`src/rtl/sap_pkg.sv`:
```
// rtl/sap_pkg.sv - shared constants for the B register bank datapath
package sap_pkg;

    localparam logic [1:0] MODE_LOAD = 2'b00;
    localparam logic [1:0] MODE_INC  = 2'b01;
    localparam logic [1:0] MODE_DEC  = 2'b10;
    localparam logic [1:0] MODE_SHL  = 2'b11;

    // Reference width of the zero-state constant; users cast it to their own WIDTH
    localparam int SAP_WIDTH = 8;
    localparam logic [SAP_WIDTH-1:0] ZERO_STATE = '0;

endpackage

```
`src/rtl/b_register_bank_if.sv`:
```
// rtl/b_register_bank_if.sv - controller/ALU side bundle of the B register bank
interface b_register_bank_if #(
    parameter int WIDTH = 8,
    parameter int SEL_W = 2
);
    logic             nLb;
    logic [1:0]       MODE;
    logic [SEL_W-1:0] WSEL;
    logic [WIDTH-1:0] WBUS;
    logic [SEL_W-1:0] RSELA;
    logic [SEL_W-1:0] RSELB;
    logic [WIDTH-1:0] ALUA;
    logic [WIDTH-1:0] ALUB;
    logic             ZF;
    logic             CF;

    modport master (
        output nLb, MODE, WSEL, WBUS, RSELA, RSELB,
        input  ALUA, ALUB, ZF, CF
    );

    modport slave (
        input  nLb, MODE, WSEL, WBUS, RSELA, RSELB,
        output ALUA, ALUB, ZF, CF
    );
endinterface

```
`src/rtl/b_register_step.sv`:
```
// rtl/b_register_step.sv - combinational next value and carry for one register write
module b_register_step
    import sap_pkg::*;
#(
    parameter int WIDTH = 8
) (
    input  logic [WIDTH-1:0] old_val,
    input  logic [WIDTH-1:0] wbus,
    input  logic [1:0]       mode,
    output logic [WIDTH-1:0] new_val,
    output logic             carry
);

    // Select the operation; carry reports wrap, borrow or the bit shifted out
    always_comb begin
        new_val = old_val;
        carry   = 1'b0;
        case (mode)
            MODE_LOAD: begin
                new_val = wbus;
                carry   = 1'b0;
            end
            MODE_INC: begin
                {carry, new_val} = {1'b0, old_val} + {{WIDTH{1'b0}}, 1'b1};
            end
            MODE_DEC: begin
                new_val = old_val - {{(WIDTH-1){1'b0}}, 1'b1};
                carry   = (old_val == '0);
            end
            MODE_SHL: begin
                new_val = {old_val[WIDTH-2:0], 1'b0};
                carry   = old_val[WIDTH-1];
            end
            default: begin
                new_val = old_val;
                carry   = 1'b0;
            end
        endcase
    end

endmodule

```
`src/rtl/b_register_bank.sv`:
```
// rtl/b_register_bank.sv - DEPTH x WIDTH register bank with two read ports and result flags
module b_register_bank
    import sap_pkg::*;
#(
    parameter int WIDTH = 8,
    parameter int DEPTH = 4,
    parameter int SEL_W = $clog2(DEPTH)
) (
    input  logic               CLK,
    input  logic               CLR,
    b_register_bank_if.slave   bus
);

    localparam logic [WIDTH-1:0] ZERO_W = WIDTH'(ZERO_STATE);

    logic [WIDTH-1:0] regs [DEPTH];
    logic [WIDTH-1:0] sel_old;
    logic [WIDTH-1:0] step_new;
    logic             step_carry;
    logic             wsel_hit;
    logic             zf_q;
    logic             cf_q;

    // Fetch the register addressed by WSEL; a select past the bank never hits
    always_comb begin
        sel_old  = ZERO_W;
        wsel_hit = 1'b0;
        for (int i = 0; i < DEPTH; i++) begin
            if (bus.WSEL == SEL_W'(i)) begin
                sel_old  = regs[i];
                wsel_hit = 1'b1;
            end
        end
    end

    b_register_step #(.WIDTH(WIDTH)) u_step (
        .old_val (sel_old),
        .wbus    (bus.WBUS),
        .mode    (bus.MODE),
        .new_val (step_new),
        .carry   (step_carry)
    );

    // Write one register per edge and capture its flags; out-of-range selects hold everything
    always_ff @(posedge CLK or posedge CLR) begin
        if (CLR) begin
            for (int i = 0; i < DEPTH; i++) begin
                regs[i] <= ZERO_W;
            end
            zf_q <= 1'b0;
            cf_q <= 1'b0;
        end else if (!bus.nLb && wsel_hit) begin
            for (int i = 0; i < DEPTH; i++) begin
                if (bus.WSEL == SEL_W'(i)) begin
                    regs[i] <= step_new;
                end
            end
            zf_q <= (step_new == ZERO_W);
            cf_q <= step_carry;
        end
    end

    // Read ports straight off the array, no bypass; unmatched selects read zero
    always_comb begin
        bus.ALUA = ZERO_W;
        bus.ALUB = ZERO_W;
        for (int i = 0; i < DEPTH; i++) begin
            if (bus.RSELA == SEL_W'(i)) bus.ALUA = regs[i];
            if (bus.RSELB == SEL_W'(i)) bus.ALUB = regs[i];
        end
    end

    assign bus.ZF = zf_q;
    assign bus.CF = cf_q;

endmodule

```
`src/flat_wrapper.sv`:
```
// flat-port wrapper written by rule: the top's interface ports become plain ports
module b_register_bank_flat import sap_pkg::*;
#(
    parameter int WIDTH = 8,
    parameter int DEPTH = 4,
    parameter int SEL_W = $clog2(DEPTH)
)
  (CLK, CLR, bus_nLb, bus_MODE, bus_WSEL, bus_WBUS, bus_RSELA, bus_RSELB, bus_ALUA, bus_ALUB, bus_ZF, bus_CF);
  b_register_bank_if #(.WIDTH(WIDTH), .SEL_W(SEL_W)) bus_i ();
  input  logic CLK;
  input  logic CLR;
  input wire logic [$bits(bus_i.nLb)-1:0] bus_nLb;
  input wire logic [$bits(bus_i.MODE)-1:0] bus_MODE;
  input wire logic [$bits(bus_i.WSEL)-1:0] bus_WSEL;
  input wire logic [$bits(bus_i.WBUS)-1:0] bus_WBUS;
  input wire logic [$bits(bus_i.RSELA)-1:0] bus_RSELA;
  input wire logic [$bits(bus_i.RSELB)-1:0] bus_RSELB;
  output wire logic [$bits(bus_i.ALUA)-1:0] bus_ALUA;
  output wire logic [$bits(bus_i.ALUB)-1:0] bus_ALUB;
  output wire logic [$bits(bus_i.ZF)-1:0] bus_ZF;
  output wire logic [$bits(bus_i.CF)-1:0] bus_CF;
  assign bus_i.nLb = bus_nLb;
  assign bus_i.MODE = bus_MODE;
  assign bus_i.WSEL = bus_WSEL;
  assign bus_i.WBUS = bus_WBUS;
  assign bus_i.RSELA = bus_RSELA;
  assign bus_i.RSELB = bus_RSELB;
  assign bus_ALUA = bus_i.ALUA;
  assign bus_ALUB = bus_i.ALUB;
  assign bus_ZF = bus_i.ZF;
  assign bus_CF = bus_i.CF;
  b_register_bank #(.WIDTH(WIDTH), .DEPTH(DEPTH), .SEL_W(SEL_W)) u_core (.CLK(CLK), .CLR(CLR), .bus(bus_i));
endmodule
```
`config.mk`:
```
export PLATFORM = asap7
export DESIGN_NAME = b_register_bank_flat
export DESIGN_NICKNAME = d
export VERILOG_FILES = /design/src/rtl/sap_pkg.sv /design/src/rtl/b_register_bank_if.sv /design/src/rtl/b_register_step.sv /design/src/rtl/b_register_bank.sv /design/src/flat_wrapper.sv
export SDC_FILE = /design/constraint.sdc
export NUM_CORES = 1
export LEC_CHECK = 0
export BUFFER_PORTS_ARGS = -buffer_cell BUFx4_ASAP7_75t_R
export CAP_MARGIN = 20
export CORE_ASPECT_RATIO = 0.7
export CORE_MARGIN = 1
export CORE_UTILIZATION = 60
export CORNER = TC
export CTS_CLUSTER_DIAMETER = 50
export CTS_CLUSTER_SIZE = 30
export DETAILED_ROUTE_END_ITERATION = 12
export GPL_TIMING_DRIVEN = 0
export PLACE_DENSITY = 0.83
export SLEW_MARGIN = 10
export SYNTH_ARGS = -nofsm -noshare
export SYNTH_HDL_FRONTEND = slang
export SYNTH_SLANG_ARGS = --single-unit
```
`constraint.sdc`:
```
# times in ps, capacitances in fF
create_clock -name CLK -period 460 [get_ports CLK]
set_clock_uncertainty 10 [all_clocks]
set_input_delay 92 -clock CLK [delete_from_list [all_inputs] [get_ports CLK]]
set_output_delay 92 -clock CLK [all_outputs]
set_load 1 [all_outputs]
```
==> flow_summary.yaml, run 1 <==
grt:
  grtUsageTotal_pct: 11.7
  grt_pass1_vias: 3335
  grt_pass1_wl_um: 1670
  grt_overflow: 0
  grt_max_degree: 15
cts:
  cts_buffers: 5
  cts_setup_buffers: 0
  cts.hold.buffers_added: 0
  clock_latency_ps: 53
  clockBufferDepth: 2
  h-tree-depth: 2
  cts-root-buf: "BUFx2"
  clock-sinks: 34
  cts_tree: "done"
  cts.clk_slew.worst_paths_ps: 33
  cts_resized: 0
floorplan:
  core-area_um2: 71.3
  initial_core_util_pct: 61.5
  rows: 26
  dieHeight_um: 9.15
  dieWidth_um: 12.2
  dieArea_um2: 112
  io_pins: 37
power:
  p_per_area_nw_per_um2: 7170
  clkPwrFrac_pct: 16.2
  power_frac_seq_pct: 35.6
  swShare_pct: 37.4
  p_total_mw: 0.366
  vdd_drop_max_uv: 2720
  p_leak_nw: 35.2
  power_switching_mw: 0.137
  p_int_mw: 0.229
  combPwrFrac_pct: 48.2
yosys:
  yosysSeqAreaShare_pct: 29.4
  synthFlopType: "DFFASRHQNx1"
  yosysUniqueCellTypes: 35
  synthCells: 362
  synth_area_per_cell_um2: 0.121
  yosysWarnings: 1
  netlist_area_um2: 43.8
  synthArstFlopShare_pct: 100
  synth-seq-cells: 34
sta:
  drv_slew: 0
  finalSetupViolCount: 0
  timing.final.crit_share_pct: 87.2
  finalCriticalPeriod_ps: 401
  rsz0062_at_grt: "false"
  worst_slack_ps: 58.8
  max_freq_ghz: 2.49
  finalHoldViolations: 0
  tns_ps: 0
  relSlewSlack_pct: 65.5
  worstMarginPinSlew_ps: 110
worst_setup_path:
  critical_path_class: "in -> reg"
  required_ps: 498
  r2r_slack_ps: 66
  timing.critical_path.fanout_max: 10
  rr_startpoint: "u_core.regs[17]"
  worst_setup_path_start_kind: "primary input"
  r2r_end: "u_core.bus.ZF"
  cp.arrival_ps: 439
  r2r.worst_path.cells: 9
  cp-end-kind: "flip-flop"
detailed_routing:
  post_drt_wl_per_cell_um: 2.18
  vias: 3723
  routed_wl_um: 1060
  dr_wl_m4_um: 172
  dr.pass1.iters: 4
  drt-initial-drc-count: 130
  wl_m3_um: 487
  drc_errors: 0
  wl_m2_um: 373
  drtAntennaViolNets: 0
  vias_per_cell: 7.63
placement:
  hpwl_um: 821
  dp_slack_ps: 5.51
  gp_congestion: 0.623
  port_buffers: 31
worst_hold_path:
  min_path_type: "in -> async"
run:
  max_cap_violations: 0
finish:
  final_common_cell: "NAND2x1"
  fill_cells: 400
  multiInputGateArea_um2: 27.2
  final_cell_mix: "65 x NAND2x1, 42 x AO21x1, 37 x OA21x2, 34 x DFFASRHQNx1, 34 x TIEHIx1"
  seqCellArea_um2: 12.9
  drive_above_1_share_pct: 36.5
  syn_to_final_growth_pct: 16.5
  finalNetCount: 454
  n_antenna_cell: 0
run_status:
  status: "completed"
## sequential cells by signal, indices dropped and copies added (netlist names)
name           count
u_core.regs       32
u_core.bus.CF      1
u_core.bus.ZF      1
## critical path, stage by stage
cell and delay (ps):
BUFx4 23, BUFx2 31, OA211x2 50, OR4x1 40, BUFx3 27, OR5x1 50, XOR2x2 32, OA21x2 26
OA211x2 35, AO32x1 31
## per-layer routing
layer,GRT usage [%],share of wire (%)
M2,29.8,35
M3,21.8,46
M4,3.29,16
M5,2.43,2.7
M6,0,0
M7,0,0
## worst max path at each step
stage,startpoint,to,slack [ps],cells past startpoint
global placement,bus_WSEL[1],u_core.bus.ZF,8,10
finish,bus_WSEL[1],u_core.bus.ZF,59,10
global route,bus_WSEL[1],u_core.bus.ZF,56,10
CTS,bus_WSEL[1],u_core.bus.ZF,62,10
detailed placement,bus_WSEL[1],u_core.bus.ZF,6,10
floorplan,bus_WSEL[0],u_core.bus.ZF,46,10
## metrics by stage
step	std cells	instance area, µm²	utilization (%)	hold slack, ps
after global placement	478	49.9	70.1	57.9
after global routing	488	51.0	71.6	52.9
after detailed placement	480	50.2	70.5	58.1
after floorplan	395	45.3	-	59.0
after CTS	488	51.0	71.6	53.3
final	488	51.0	71.6	54.4
## cells by family (layout without fill, tap and decap cells)
group                  count (synthesis)  count (layout)  share of synthesized area (%)
XOR/XNOR                               6               6                           2.20
other                                  1              34                         0.0998
AO/OA/AOI/OAI                        134             134                           33.5
AND/OR/NAND/NOR                      127             127                           26.3
buffers and inverters                 60             101                           8.45
flip-flops                            34              34                           29.4
## Yosys cell counts, types with 2 or more instances
library cell  number  area, µm²
AND2x2             5      0.437
AND3x1             6      0.525
AO21x1            42       3.67
AO221x1            2      0.292
AO22x1             4      0.525
AOI211x1           4      0.700
AOI21x1            3      0.350
AOI221x1           2      0.408
BUFx2             23       1.68
BUFx3              2      0.175
DFFASRHQNx1       34       12.9
INVx1             33       1.44
NAND2x1           65       5.69
NAND3x1            3      0.481
NOR2x1            26       2.27
OA211x2           32       3.73
OA21x2            37       3.78
OAI21x1            3      0.350
OR2x2              8      0.700
OR3x1              7      0.612
OR4x1              3      0.306
XNOR2x2            3      0.481
XOR2x2             3      0.481
## layout make-up
class / instances / area share [%]
Timing Repair Buffer: 33 / 6.77
Tap cell: 52 / 2.97
Tie cell: 34 / 2.91
Sequential cell: 34 / 25.2
Clock buffer: 8 / 1.60
Buffer: 27 / 4.43
Multi-Input combinational cell: 267 / 53.2
Inverter: 33 / 2.83
## power groups by stage
stage	clock network [mW]	registers, mW	logic, mW
6_report	0.0595	0.130	0.176
5_1_grt	0.0618	0.131	0.184
4_1_cts	0.0594	0.130	0.175
3_5_place_dp	0	0.132	0.174
3_3_place_gp	0	0.132	0.171
2_1_floorplan	0	0.129	0.141
No activity file was read; power rests on OpenSTA's default activity.
==> inputs of run 2 (changes only) <==
- PLACE_DENSITY: 0.83 -> default
- PLACE_DENSITY_LB_ADDON: default -> 0.12
==> flow_summary.yaml, run 2 (synthesis gave the netlist of run 1 again) <==
sta:
  finalSetupViolCount: 0
  worstMarginPinSlew_ps: 112
  finalCriticalPeriod_ps: 403
  timing.final.crit_share_pct: 87.6
  tns_ps: 0
  relSlewSlack_pct: 65.0
  max_freq_ghz: 2.48
  rsz0062_at_grt: "false"
  drv_slew: 0
  finalHoldViolations: 0
power:
  p_per_area_nw_per_um2: 7210
  vdd_drop_max_uv: 2510
  p_leak_nw: 35.3
grt:
  grt_pass1_vias: 3281
  grtUsageTotal_pct: 11.5
  grt_overflow: 0
  grt_max_degree: 14
  grt_pass1_wl_um: 1660
finish:
  seqCellArea_um2: 12.9
  largest_reg_flops: 32
  top_register: "u_core.regs"
  multiInputGateArea_um2: 27.2
  final_design_area_no_fill_um2: 51.1
  finalNetCount: 454
  final_common_cell: "NAND2x1"
  n_antenna_cell: 0
  final_cell_mix: "65 x NAND2x1, 42 x AO21x1, 37 x OA21x2, 34 x DFFASRHQNx1, 34 x TIEHIx1"
  fill_cells: 417
  drive_above_1_share_pct: 36.5
  syn_to_final_growth_pct: 16.7
floorplan:
  io_pins: 37
  rows: 26
  dieArea_um2: 112
  initial_core_util_pct: 61.5
  core-area_um2: 71.3
  dieHeight_um: 9.15
  dieWidth_um: 12.2
worst_setup_path:
  cp.depth: 10
  path_buf_inv: 3
  worst_setup_path_start_kind: "primary input"
  r2r_end: "u_core.bus.ZF"
  timing.critical_path.fanout_max: 10
  r2r.worst_path.cells: 9
  cp.arrival_ps: 439
  cp-end-kind: "flip-flop"
  cp_top_family: "compound AO/OA/AOI/OAI gates"
  r2r_slack_ps: 72
  cpMaxStageDelayCell: "OA211x2"
  slowest_delay_ps: 58
  rr_startpoint: "u_core.regs[9]"
  required_ps: 496
  path_common_cell: "OA211x2"
  path_cells: "BUFx4, INVx1, OA211x2, OR4x1, BUFx3, OR5x1, XOR2x2, OA21x2, OA211x2, AO32x1"
  critical_path_class: "in -> reg"
cts:
  clockBufferDepth: 2
  clock_latency_ps: 53
  cts.hold.buffers_added: 0
  h-tree-depth: 2
  cts_buffers: 5
  cts_resized: 0
  cts-root-buf: "BUFx2"
  cts.clk_slew.worst_paths_ps: 33
  clock-sinks: 34
  cts_setup_buffers: 0
  cts_tree: "done"
detailed_routing:
  vias: 3602
  post_drt_wl_per_cell_um: 2.14
  drt-initial-drc-count: 139
  vias_per_cell: 7.38
  drc_errors: 0
  drtAntennaViolNets: 0
  routed_wl_um: 1040
  dr.pass1.iters: 4
run_status:
  status: "completed"
worst_hold_path:
  min_path_type: "in -> async"
run:
  max_cap_violations: 0
placement:
  gp_congestion: 0.645
  hpwl_um: 811
  port_buffers: 31
  placed_cell_area_um2: 50.2
-- run 2: cell count changes in the layout (fill, tap and decap cells not counted) --
cell,delta
BUFx10,-1
BUFx2,-1
BUFx8,+2
-- run 2: worst max-delay path by stage --
stage | startpoint | end | slack (ps)
2_1_floorplan | bus_WSEL[0] | u_core.bus.ZF | 46
3_3_place_gp | bus_WSEL[1] | u_core.bus.ZF | 7
3_5_place_dp | bus_WSEL[1] | u_core.bus.ZF | 6
4_1_cts | bus_WSEL[1] | u_core.bus.ZF | 61
5_1_grt | bus_WSEL[1] | u_core.bus.ZF | 55
6_report | bus_WSEL[1] | u_core.bus.ZF | 57
-- run 2: layer usage --
layer | track usage (%) | up-vias | part of all wire, % | wire length, µm
M7 | 0 | - | 0 | 0
M6 | 0 | 0 | 0 | 0
M5 | 2.06 | 0 | 2.3 | 24
M4 | 3.57 | 28 | 16 | 162
M3 | 21.5 | 309 | 46 | 475
M2 | 28.8 | 1908 | 36 | 379
M1 | - | 1357 | - | -
-- run 2: power by group --
group	total (mW)	switching [mW]	internal, mW
sequential	0.130	0.0253	0.105
clock	0.0619	0.0291	0.0328
combinational	0.176	0.0815	0.0949
-- run 2: area by class of cell --
cell class	instances	share of cell area (%)
Buffer	27	4.42
Clock buffer	8	1.74
Inverter	33	2.82
Multi-Input combinational cell	267	53.2
Sequential cell	34	25.2
Tap cell	52	2.97
Tie cell	34	2.91
Timing Repair Buffer	33	6.76
-- run 2: stage by stage --
stage               worst slack (ps)  utilization [%]  power [mW]  cells  hold slack [ps]
CTS                             60.9             71.7       0.367    488             54.3
detailed placement              5.78             70.5       0.306    480             58.6
global placement                7.33             70.1       0.303    478             58.0
floorplan                       46.3                -       0.270    395             59.0
finish                          56.9             71.7       0.369    488             55.8
global route                    54.7             71.7       0.380    488             54.3
